File: src/rtl/stream_serializer_pkg.sv
// Shared sizing helpers for the narrow-path blocks (serializer, buffer_2clk).
package stream_serializer_pkg;

  // Number of bits needed to hold the value n (0 for n == 0).
  function automatic int countbits(input int n);
    int c;
    c = 0;
    for (int i = 0; i < 31; i++) begin
      if ((n >> i) != 0) c = i + 1;
    end
    return c;
  endfunction

  function automatic int max(input int a, input int b);
    return (a > b) ? a : b;
  endfunction

endpackage

File: src/rtl/stream_serializer.sv
// Wide-to-narrow stream serializer: one WIDTH*RATIO word in, RATIO beats out,
// rlast_out on the final beat, zero-bubble between consecutive words.
//
// state | meaning
// IDLE  | no word held, ravail_out low
// SEND  | word held, presenting beat cnt_q
module stream_serializer
  import stream_serializer_pkg::*;
#(
  parameter int WIDTH     = 8,
  parameter int RATIO     = 4,
  parameter bit MSB_FIRST = 1'b1
) (
  input  logic                   clk,
  input  logic                   rst,
  input  logic [WIDTH*RATIO-1:0] wdata_in,
  input  logic                   wavail_in,
  output logic                   wready_in,
  output logic [WIDTH-1:0]       rdata_out,
  output logic                   rlast_out,
  output logic                   ravail_out,
  input  logic                   rready_out
);

  localparam int CW = max(countbits(RATIO - 1), 1);
  localparam int WW = WIDTH * RATIO;

  typedef enum logic {
    IDLE = 1'b0,
    SEND = 1'b1
  } state_t;

  state_t          state_q, state_d;
  logic [CW-1:0]   cnt_q, cnt_d;
  logic [WW-1:0]   hold_q, hold_d;
  logic            busy;
  logic            last;
  logic            accept;

  assign busy       = (state_q == SEND);
  assign last       = busy & (cnt_q == CW'(RATIO - 1));
  assign ravail_out = busy;
  assign rlast_out  = last;
  // rready_out feeds wready_in combinationally so a new word lands on the last-beat cycle.
  assign wready_in  = rst & (~busy | (last & rready_out));
  assign accept     = wavail_in & wready_in;

  always_comb begin
    rdata_out = '0;
    for (int k = 0; k < RATIO; k++) begin
      if (cnt_q == CW'(k)) begin
        if (MSB_FIRST) rdata_out = hold_q[(RATIO-k)*WIDTH-1 -: WIDTH];
        else           rdata_out = hold_q[k*WIDTH +: WIDTH];
      end
    end
  end

  always_comb begin
    state_d = state_q;
    cnt_d   = cnt_q;
    hold_d  = hold_q;
    case (state_q)
      IDLE: begin
        if (accept) begin
          hold_d  = wdata_in;
          cnt_d   = '0;
          state_d = SEND;
        end
      end
      SEND: begin
        if (rready_out) begin
          if (last) begin
            cnt_d = '0;
            if (accept) begin
              hold_d  = wdata_in;
              state_d = SEND;
            end else begin
              state_d = IDLE;
            end
          end else begin
            cnt_d = cnt_q + CW'(1);
          end
        end
      end
      default: begin
        state_d = IDLE;
        cnt_d   = '0;
      end
    endcase
  end

  always_ff @(posedge clk) begin
    if (!rst) begin
      state_q <= IDLE;
      cnt_q   <= '0;
      hold_q  <= '0;
    end else begin
      state_q <= state_d;
      cnt_q   <= cnt_d;
      hold_q  <= hold_d;
    end
  end

endmodule
File: config.mk
export PLATFORM = asap7
export DESIGN_NAME = stream_serializer
export DESIGN_NICKNAME = d
export VERILOG_FILES = /design/src/rtl/stream_serializer_pkg.sv /design/src/rtl/stream_serializer.sv
export SDC_FILE = /design/constraint.sdc
export NUM_CORES = 1
export LEC_CHECK = 0
export ABC_AREA = 1
export BUFFER_PORTS_ARGS = -buffer_cell BUFx2_ASAP7_75t_R
export CORE_ASPECT_RATIO = 1.4
export CORE_MARGIN = 1
export CORE_UTILIZATION = 35
export CORNER = BC
export DETAILED_ROUTE_END_ITERATION = 10
export GPL_TIMING_DRIVEN = 1
export SLEW_MARGIN = 10
export SYNTH_ARGS = -nofsm -noshare
export SYNTH_HDL_FRONTEND = slang
export SYNTH_SLANG_ARGS = --single-unit
export TNS_END_PERCENT = 30
File: constraint.sdc
# times in ps, capacitances in fF
create_clock -name clk -period 465 [get_ports clk]
set_clock_uncertainty 10 [all_clocks]
set_input_delay 116.25 -clock clk [delete_from_list [all_inputs] [get_ports clk]]
set_output_delay 116.25 -clock clk [all_outputs]
set_load 1 [all_outputs]
==> impl_metrics.json, run 1 <==
{
  "h-tree-depth": 2,
  "status": "complete, no violations",
  "ys_warn_count": 1,
  "clock-sinks": 35,
  "period_needed_ps": 354.9,
  "synth_nets": 287,
  "drive_gt1_share_pct": 45.80,
  "maxCapViolCount": 0,
  "hp-class": "reg2reg",
  "grt_first_pass_wirelength_um": 1043,
  "cts_root_buffer": "BUFx4",
  "drt-vias-per-instance": 5.548,
  "cts_buffer_depth": 2,
  "whs_ps": 39.75,
  "grtUsageTotal_pct": 5.096,
  "ys_types": 24,
  "fmax_ghz": 2.818,
  "leakage_nw": 26.59,
  "clk_pin_slew_ps": 16,
  "drtIter0Drc": 17,
  "overflow": 0,
  "syn-cell-area_sq_um": 39.44,
  "clock_latency_ps": 41,
  "peakVddDrop_uv": 2130,
  "cp.required_ps": 339,
  "core_area_sq_um": 110.7,
  "synth_xor_area_share_pct": 0,
  "start_util_pct": 35.64,
  "ys_ff_latch": 35,
  "cts_buffers": 5,
  "finalPower_mw": 0.2931,
  "std_cell_rows": 46,
  "antenna_left": 0,
  "min_from": "hold_q[8]",
  "routedWlPerCell_um": 1.693,
  "multi_input_comb_area_sq_um": 25.37,
  "drc": 0,
  "syn_avg_cell_area_sq_um": 0.1571,
  "grt_max_degree": 38,
  "fin_nets": 322,
  "yosys.area.top_type": "DFFHQNx1",
  "hold_violations": 0,
  "post-dp-hpwl_um": 481.8,
  "num_vias": 2097,
  "cts_resized": 0,
  "die_width_um": 10.97,
  "finalSetupTns_ps": 0,
  "first_pass_iters": 2,
  "crit_fanout": 37,
  "synth_compound_area_share_pct": 19.41,
  "grt_pass1_vias": 2195,
  "portBuffers": 46,
  "slew_headroom_pct": 47.87,
  "synth_comb_area_leader": "simple AND/OR/NAND/NOR gates",
  "syn_inst": 251,
  "synth_area_leaders": "DFFHQNx1 (26%), NAND3x2 (22%), NAND2x2 (11%)",
  "pin_count": 47,
  "power-per-cell-area_mw_per_mm2": 6682,
  "yosysTopAreaCellShare_pct": 25.88,
  "reg2reg_from": "cnt_q[0]",
  "yosys.area_share.adder_pct": 0,
  "regArea_sq_um": 10.21,
  "fillers": 580,
  "worstSetupPathType": "in2out",
  "die_h_um": 14.56,
  "worstPathArrival_ps": 229,
  "crit_path_start_kind": "input port",
  "synthSimpleGateAreaFrac_pct": 44.92,
  "cts_tree": "built",
  "cts_setup_buffers": 0,
  "report.final.slew_viol_count": 0,
  "yosysSeqAreaShare_pct": 25.88,
  "finalWirelength_um": 640,
  "cts_hold_buffers": 0,
  "num_antenna_cells": 0,
  "setup_violations": 0,
  "gp_congestion": 0.5381,
  "worst_slew_pin_slew_ps": 166.8,
  "rsz0062_at_grt": "no",
  "startpoint": "rst",
  "dieArea_sq_um": 159.7,
  "area_growth_pct": 11.24,
  "post-route-period-util_pct": 76.32,
  "cp-end-kind": "output pin"
}
-- routing by layer --
layer  vias up  share of wire (%)  global-route usage [%]  routed length, um
M6           0                  0                       0                  0
M1         864                  -                       -                  -
M5           0                5.8                   2.347                 37
M2        1132                 38                   11.07                246
M3          73                 51                   10.05                324
M4          28                4.8                   1.326                 31
M7           -                  0                       0                  0
-- through the flow --
stage	instance area, sq um	cells	worst slack (ps)	util [%]
after floorplan	39.44	251	162.0	-
after CTS	43.87	378	116.8	39.64
after global placement	43.01	371	117.5	38.87
final	43.87	378	110.1	39.64
after detailed placement	43.01	371	117.0	38.87
after global routing	43.87	378	105.1	39.64
-- power by group --
group,switching [mW],internal [mW]
Sequential,0.00718,0.124
Clock,0.0382,0.0454
Combinational,0.0511,0.0271
Total,0.0965,0.197
-- area by class of cell --
class	instances	share of cell area [%]
tap	92	6.115
timing repair buffer	48	8.175
inverter	23	2.659
multi-input combinational	173	57.83
clock buffer	7	1.961
sequential	35	23.26
-- worst paths after layout --
path	endpoint	slack, ps	cells after the start
min reg2reg	hold_q[8]	40	3
max reg2reg	hold_q[22]	214	6
min	hold_q[8]	40	3
max	wready_in	110	4
-- state kept, by name (all words and copies together) (netlist names) --
name and count:
ravail_out 1, hold_q 32, cnt_q 2
-- layout by cell type, fill, tap and decap left out, types with 5 or more instances in the layout --
| cell type | n |
|---|---|
| BUFx2 | 46 |
| NOR2x1 | 37 |
| DFFHQNx1 | 35 |
| OAI21x1 | 34 |
| NAND3x2 | 30 |
| NAND2x2 | 29 |
| INVx1 | 17 |
| AOI22x1 | 16 |
| OA21x2 | 9 |
| NAND2x1 | 7 |
| BUFx4 | 5 |
-- logic make-up after synthesis --
logic type / after synthesis
AOI/OAI and AO/OA: 63
and+or+nand+nor: 110
DFF: 35
buffers and inverters: 43
-- cell usage after synthesis --
cell type,n
BUFx12f,3
NAND3x1,3
AND2x2,1
NAND3x2,30
DFFHQNx1,35
NOR2x2,1
AND3x1,2
INVx3,2
NAND2x2,29
AO21x1,1
INVx5,1
BUFx2,7
AOI22x1,16
BUFx10,1
BUFx6f,5
BUFx5,1
NOR2x1,37
OA21x2,9
INVx1,17
BUFx4f,3
NAND2x1,7
INVx2,3
OAI21x1,34
AOI21x1,3
-- critical path, stage by stage --
cell and delay, ps:
BUFx2 16, INVx3 40, AOI21x1 21, BUFx2 20
(Power assumes the default switching activity.)
==> inputs of run 2 (changes only) <==
==> constraint.sdc (replaced) <==
# times in ps, capacitances in fF
create_clock -name clk -period 320 [get_ports clk]
set_clock_uncertainty 10 [all_clocks]
set_input_delay 80 -clock clk [delete_from_list [all_inputs] [get_ports clk]]
set_output_delay 80 -clock clk [all_outputs]
set_load 1 [all_outputs]
==> run 2 against run 1 <==
- largest power group unchanged
- non-clock buffer count up 4
- cell count rose by 1.3%
- via count grew 4.6%
- clock-buffer cell count increased by 1
- sequential share of layout area down 0.22 points
- worst setup slack worse by 91 ps
- wire length up 4.8%
==> impl_metrics.json, run 2 (synthesis gave the netlist of run 1 again) <==
{
  "finalWirelength_um": 671,
  "setup_violations": 0,
  "h-tree-depth": 2,
  "cts_resized": 0,
  "portBuffers": 46,
  "worstSetupPathType": "reg2out",
  "crit_fanout": 7,
  "whs_ps": 40.01,
  "post-route-period-util_pct": 93.91,
  "final_common_cell": "BUFx2",
  "slowest_delay_ps": 58,
  "finalSetupTns_ps": 0,
  "worstPathArrival_ps": 211,
  "hp-class": "reg2reg",
  "start_util_pct": 35.64,
  "finalPower_mw": 0.4220,
  "largest_reg_flops": 32,
  "cts_buffers": 5,
  "regMostFlops": "hold_q",
  "fin_nets": 326,
  "drc": 0,
  "dieArea_sq_um": 159.7,
  "grt_pass1_vias": 2240,
  "gp_congestion": 0.5391,
  "dp_cells": 375,
  "drtIter0Drc": 45,
  "worst_slew_pin_slew_ps": 155.8,
  "report.final.slew_viol_count": 0,
  "cp-end-kind": "output pin",
  "clock-sinks": 35,
  "overflow": 0,
  "rsz0062_at_grt": "no",
  "cpMaxStageDelayCell": "DFFHQNx1",
  "layout_common_cells": "BUFx2 (47), NOR2x1 (37), DFFHQNx1 (35)",
  "maxCapViolCount": 0,
  "cp_cell_sequence": "INVx2 > NOR2x1 > AOI22x1 > AOI22x1 > BUFx2",
  "leakage_nw": 26.94,
  "pin_count": 47,
  "die_h_um": 14.56,
  "grt_first_pass_wirelength_um": 1093,
  "slew_headroom_pct": 51.32,
  "cts_hold_buffers": 0,
  "first_pass_iters": 3,
  "drt-vias-per-instance": 5.726,
  "power-per-cell-area_mw_per_mm2": 9526,
  "core_area_sq_um": 110.7,
  "post-dp-hpwl_um": 510.9,
  "hold_violations": 0,
  "antenna_left": 0,
  "crit_path_start_kind": "flip-flop",
  "routedWlPerCell_um": 1.752,
  "area_growth_pct": 12.31,
  "peakVddDrop_uv": 2329,
  "cts_tree": "built",
  "period_needed_ps": 300.5,
  "num_vias": 2193,
  "cts_buffer_depth": 2,
  "fmax_ghz": 3.328,
  "clock_latency_ps": 41,
  "grt_max_degree": 33,
  "drive_gt1_share_pct": 46.74,
  "grtUsageTotal_pct": 5.384,
  "std_cell_rows": 46,
  "die_width_um": 10.97,
  "status": "complete, no violations",
  "num_antenna_cells": 0,
  "cts_root_buffer": "BUFx4",
  "path_common_cell": "AOI22x1",
  "clk_pin_slew_ps": 17,
  "fin_util_pct": 40.03,
  "cts_setup_buffers": 0,
  "cp.required_ps": 230,
  "final_cells": 383
}
==> run 2: cell count changes in the layout (fill, tap and decap cells not counted), sizes merged <==
cell and change:
BUF +5
==> run 2: layout make-up <==
type	count	area [sq um]
fill	559	66.37
multi-input combinational	173	25.37
sequential	35	10.21
timing repair buffer	52	4.053
tap	92	2.683
inverter	23	1.166
clock buffer	8	0.8165
==> run 2: critical path: cells and delay by family, from the launching register on <==
| family | cells | cell delay [ps] |
|---|---|---|
| AND/OR/NAND/NOR | 1 | 30 |
| flip-flops | 1 | 58 |
| buffers and inverters | 2 | 47 |
| AO/OA/AOI/OAI | 2 | 31 |
==> run 2: metal layers <==
metal | vias up | part of all wire, % | wire, um | track usage (%)
M1 | 874 | - | - | -
M2 | 1206 | 37 | 248 | 10.89
M3 | 82 | 52 | 347 | 11.08
M4 | 31 | 5.4 | 36 | 1.577
M5 | 0 | 5.7 | 38 | 2.579
M6 | 0 | 0 | 0 | 0
M7 | - | 0 | 0 | 0
==> run 2: final timing paths <==
| kind | to | cells past startpoint | slack [ps] | start |
|---|---|---|---|---|
| worst min-delay path | hold_q[8] | 3 | 40 | hold_q[8] |
| worst min register to register | hold_q[8] | 3 | 40 | hold_q[8] |
| worst max register to register | hold_q[9] | 6 | 71 | cnt_q[1] |
| worst max-delay path | rdata_out[6] | 5 | 19 | cnt_q[1] |
==> run 2: metrics by stage <==
| stage | area [sq um] | setup WS [ps] |
|---|---|---|
| 3_3_place_gp | 43.48 | 59.99 |
| 2_1_floorplan | 39.44 | 89.54 |
| 4_1_cts | 44.29 | 16.75 |
| 5_1_grt | 44.29 | 7.527 |
| 3_5_place_dp | 43.48 | 59.45 |
| 6_report | 44.29 | 19.48 |
==> run 2: power breakdown <==
group	total, mW	internal, mW	leakage, nW	switching, mW
sequential	0.191	0.180	5.68	0.0104
combinational	0.116	0.0411	20.7	0.0750
clock	0.115	0.0564	0.598	0.0587
==> inputs of run 3 (changes only) <==
--- a/config.mk
+++ b/config.mk
@@ -13,6 +13,7 @@
 export CORNER = BC
 export DETAILED_ROUTE_END_ITERATION = 10
 export GPL_TIMING_DRIVEN = 1
+export RECOVER_POWER = 50
 export SLEW_MARGIN = 10
 export SYNTH_ARGS = -nofsm -noshare
 export SYNTH_HDL_FRONTEND = slang
==> run 3 against run 2 <==
- combinational power about the same
- core utilization down 0.092 points
- worst hold slack about the same
- non-clock buffer count unchanged
- final area down 0.23%
- clock power about the same
- register-to-register slack worse by 55 ps
- first-iteration DRC count up 6.7%
- sequential share of layout area up 0.053 points
- critical endpoint is now hold_q[31]
- highest routed layer unchanged
==> impl_metrics.json, run 3 (synthesis gave the netlist of run 1 again) <==
{
  "slowest_delay_ps": 70,
  "final_common_cell": "BUFx2",
  "die_h_um": 14.56,
  "finalSetupTns_ps": 0,
  "cp-end-kind": "flip-flop",
  "slew_headroom_pct": 16.48,
  "final_cells": 383,
  "grtUsageTotal_pct": 5.384,
  "first_pass_iters": 3,
  "multi_input_comb_area_sq_um": 25.37,
  "m4_usage_pct": 1.577,
  "cp_top_family": "simple AND/OR/NAND/NOR gates",
  "clock_latency_ps": 41,
  "cts_buffer_depth": 2,
  "cp.required_ps": 351,
  "cts_root_buffer": "BUFx4",
  "num_vias": 2166,
  "die_width_um": 10.97,
  "setup_violations": 0,
  "clock-sinks": 35,
  "cts_resized": 0,
  "cts_setup_buffers": 0,
  "period_needed_ps": 304.1,
  "hold_violations": 0,
  "gp_congestion": 0.5391,
  "rsz0062_at_grt": "no",
  "worstSetupPathType": "reg2reg",
  "report.final.slew_viol_count": 0,
  "leakage_nw": 26.80,
  "layout_common_cells": "BUFx2 (49), NOR2x1 (37), DFFHQNx1 (35)",
  "place_ws_ps": 59.45,
  "worst_slew_pin_slew_ps": 267.3,
  "pin_count": 47,
  "grt_util_m2_pct": 10.89,
  "grt_busiest_layer": "M3",
  "cpMaxStageDelayCell": "BUFx2",
  "num_antenna_cells": 0,
  "start_util_pct": 35.64,
  "crit_fanout": 24,
  "fmax_ghz": 3.289,
  "dieArea_sq_um": 159.7,
  "grt_pass1_vias": 2240,
  "routedWlPerCell_um": 1.752,
  "worstPathArrival_ps": 335,
  "regArea_sq_um": 10.21,
  "clk_pin_slew_ps": 17,
  "dp_cells": 375,
  "regMostFlops": "hold_q",
  "rrSetupSlack_ps": 16,
  "design_area_sq_um": 44.19,
  "largest_reg_flops": 32,
  "grt_first_pass_wirelength_um": 1093,
  "area_growth_pct": 12.05,
  "cts_buffers": 5,
  "post-dp-hpwl_um": 510.9,
  "overflow": 0,
  "drive_gt1_share_pct": 46.39,
  "cts_tree": "built",
  "power-per-cell-area_mw_per_mm2": 9562,
  "post_dp_cell_area_sq_um": 43.48,
  "fillers": 563,
  "grt_max_degree": 33,
  "antenna_left": 0,
  "core_area_sq_um": 110.7,
  "status": "complete, no violations",
  "h-tree-depth": 2,
  "crit_buf_inv": 1,
  "drc": 0,
  "cp_cell_sequence": "NOR2x2 > NAND2x1 > AOI21x1 > BUFx2 > NAND3x2 > NAND2x2",
  "grt_util_m3_pct": 11.08,
  "drt-vias-per-instance": 5.655,
  "finalWirelength_um": 671,
  "post-route-period-util_pct": 95.03,
  "drtIter0Drc": 48,
  "worst_slack_ps": 15.91,
  "portBuffers": 46,
  "cts_hold_buffers": 0,
  "maxCapViolCount": 0,
  "peakVddDrop_uv": 2341,
  "crit_path_start_kind": "flip-flop",
  "fin_nets": 326,
  "std_cell_rows": 46,
  "hp-class": "reg2reg"
}
-- run 3: cell types whose count changed in the layout (fill, tap and decap cells not counted) --
cell and delta:
INVx2 -1, INVx1 +1, BUFx2 +2, BUFx6f -1, BUFx3 -1
-- run 3: area by class of cell --
cell class | count | area share, %
sequential | 35 | 23.09
inverter | 23 | 2.606
multi-input combinational | 173 | 57.41
tap | 92 | 6.071
clock buffer | 8 | 1.848
timing repair buffer | 52 | 8.974
-- run 3: worst paths after layout --
| kind | depth (start not counted) | to | startpoint |
|---|---|---|---|
| min reg2reg | 3 | hold_q[8] | hold_q[8] |
| max reg2reg | 6 | hold_q[31] | cnt_q[1] |
| max | 6 | hold_q[31] | cnt_q[1] |
| min | 3 | hold_q[8] | hold_q[8] |
-- run 3: metal layers --
layer | up-vias | wire length [um]
M7 | - | 0
M6 | 0 | 0
M5 | 0 | 38
M4 | 31 | 37
M2 | 1186 | 247
M3 | 76 | 347
M1 | 873 | -
-- run 3: power by group --
| part | internal (mW) | switching [mW] |
|---|---|---|
| clock | 0.0564 | 0.0588 |
| sequential | 0.180 | 0.0104 |
| combinational | 0.0417 | 0.0749 |
-- run 3: worst register-to-register path, stage delays in order, from the launching register on --
cell      delay (ps)
DFFHQNx1          59
NOR2x2            38
NAND2x1           19
AOI21x1           11
BUFx2             70
NAND3x2           88
NAND2x2            8
-- run 3: stage by stage --
stage | total power [mW] | hold WS (ps) | util, %
finish | 0.4226 | 40.00 | 39.93
global route | 0.4348 | 40.27 | 39.93
floorplan | 0.2932 | 37.23 | -
global placement | 0.3129 | 39.42 | 39.29
CTS | 0.4239 | 39.93 | 40.03
detailed placement | 0.3133 | 39.37 | 39.29
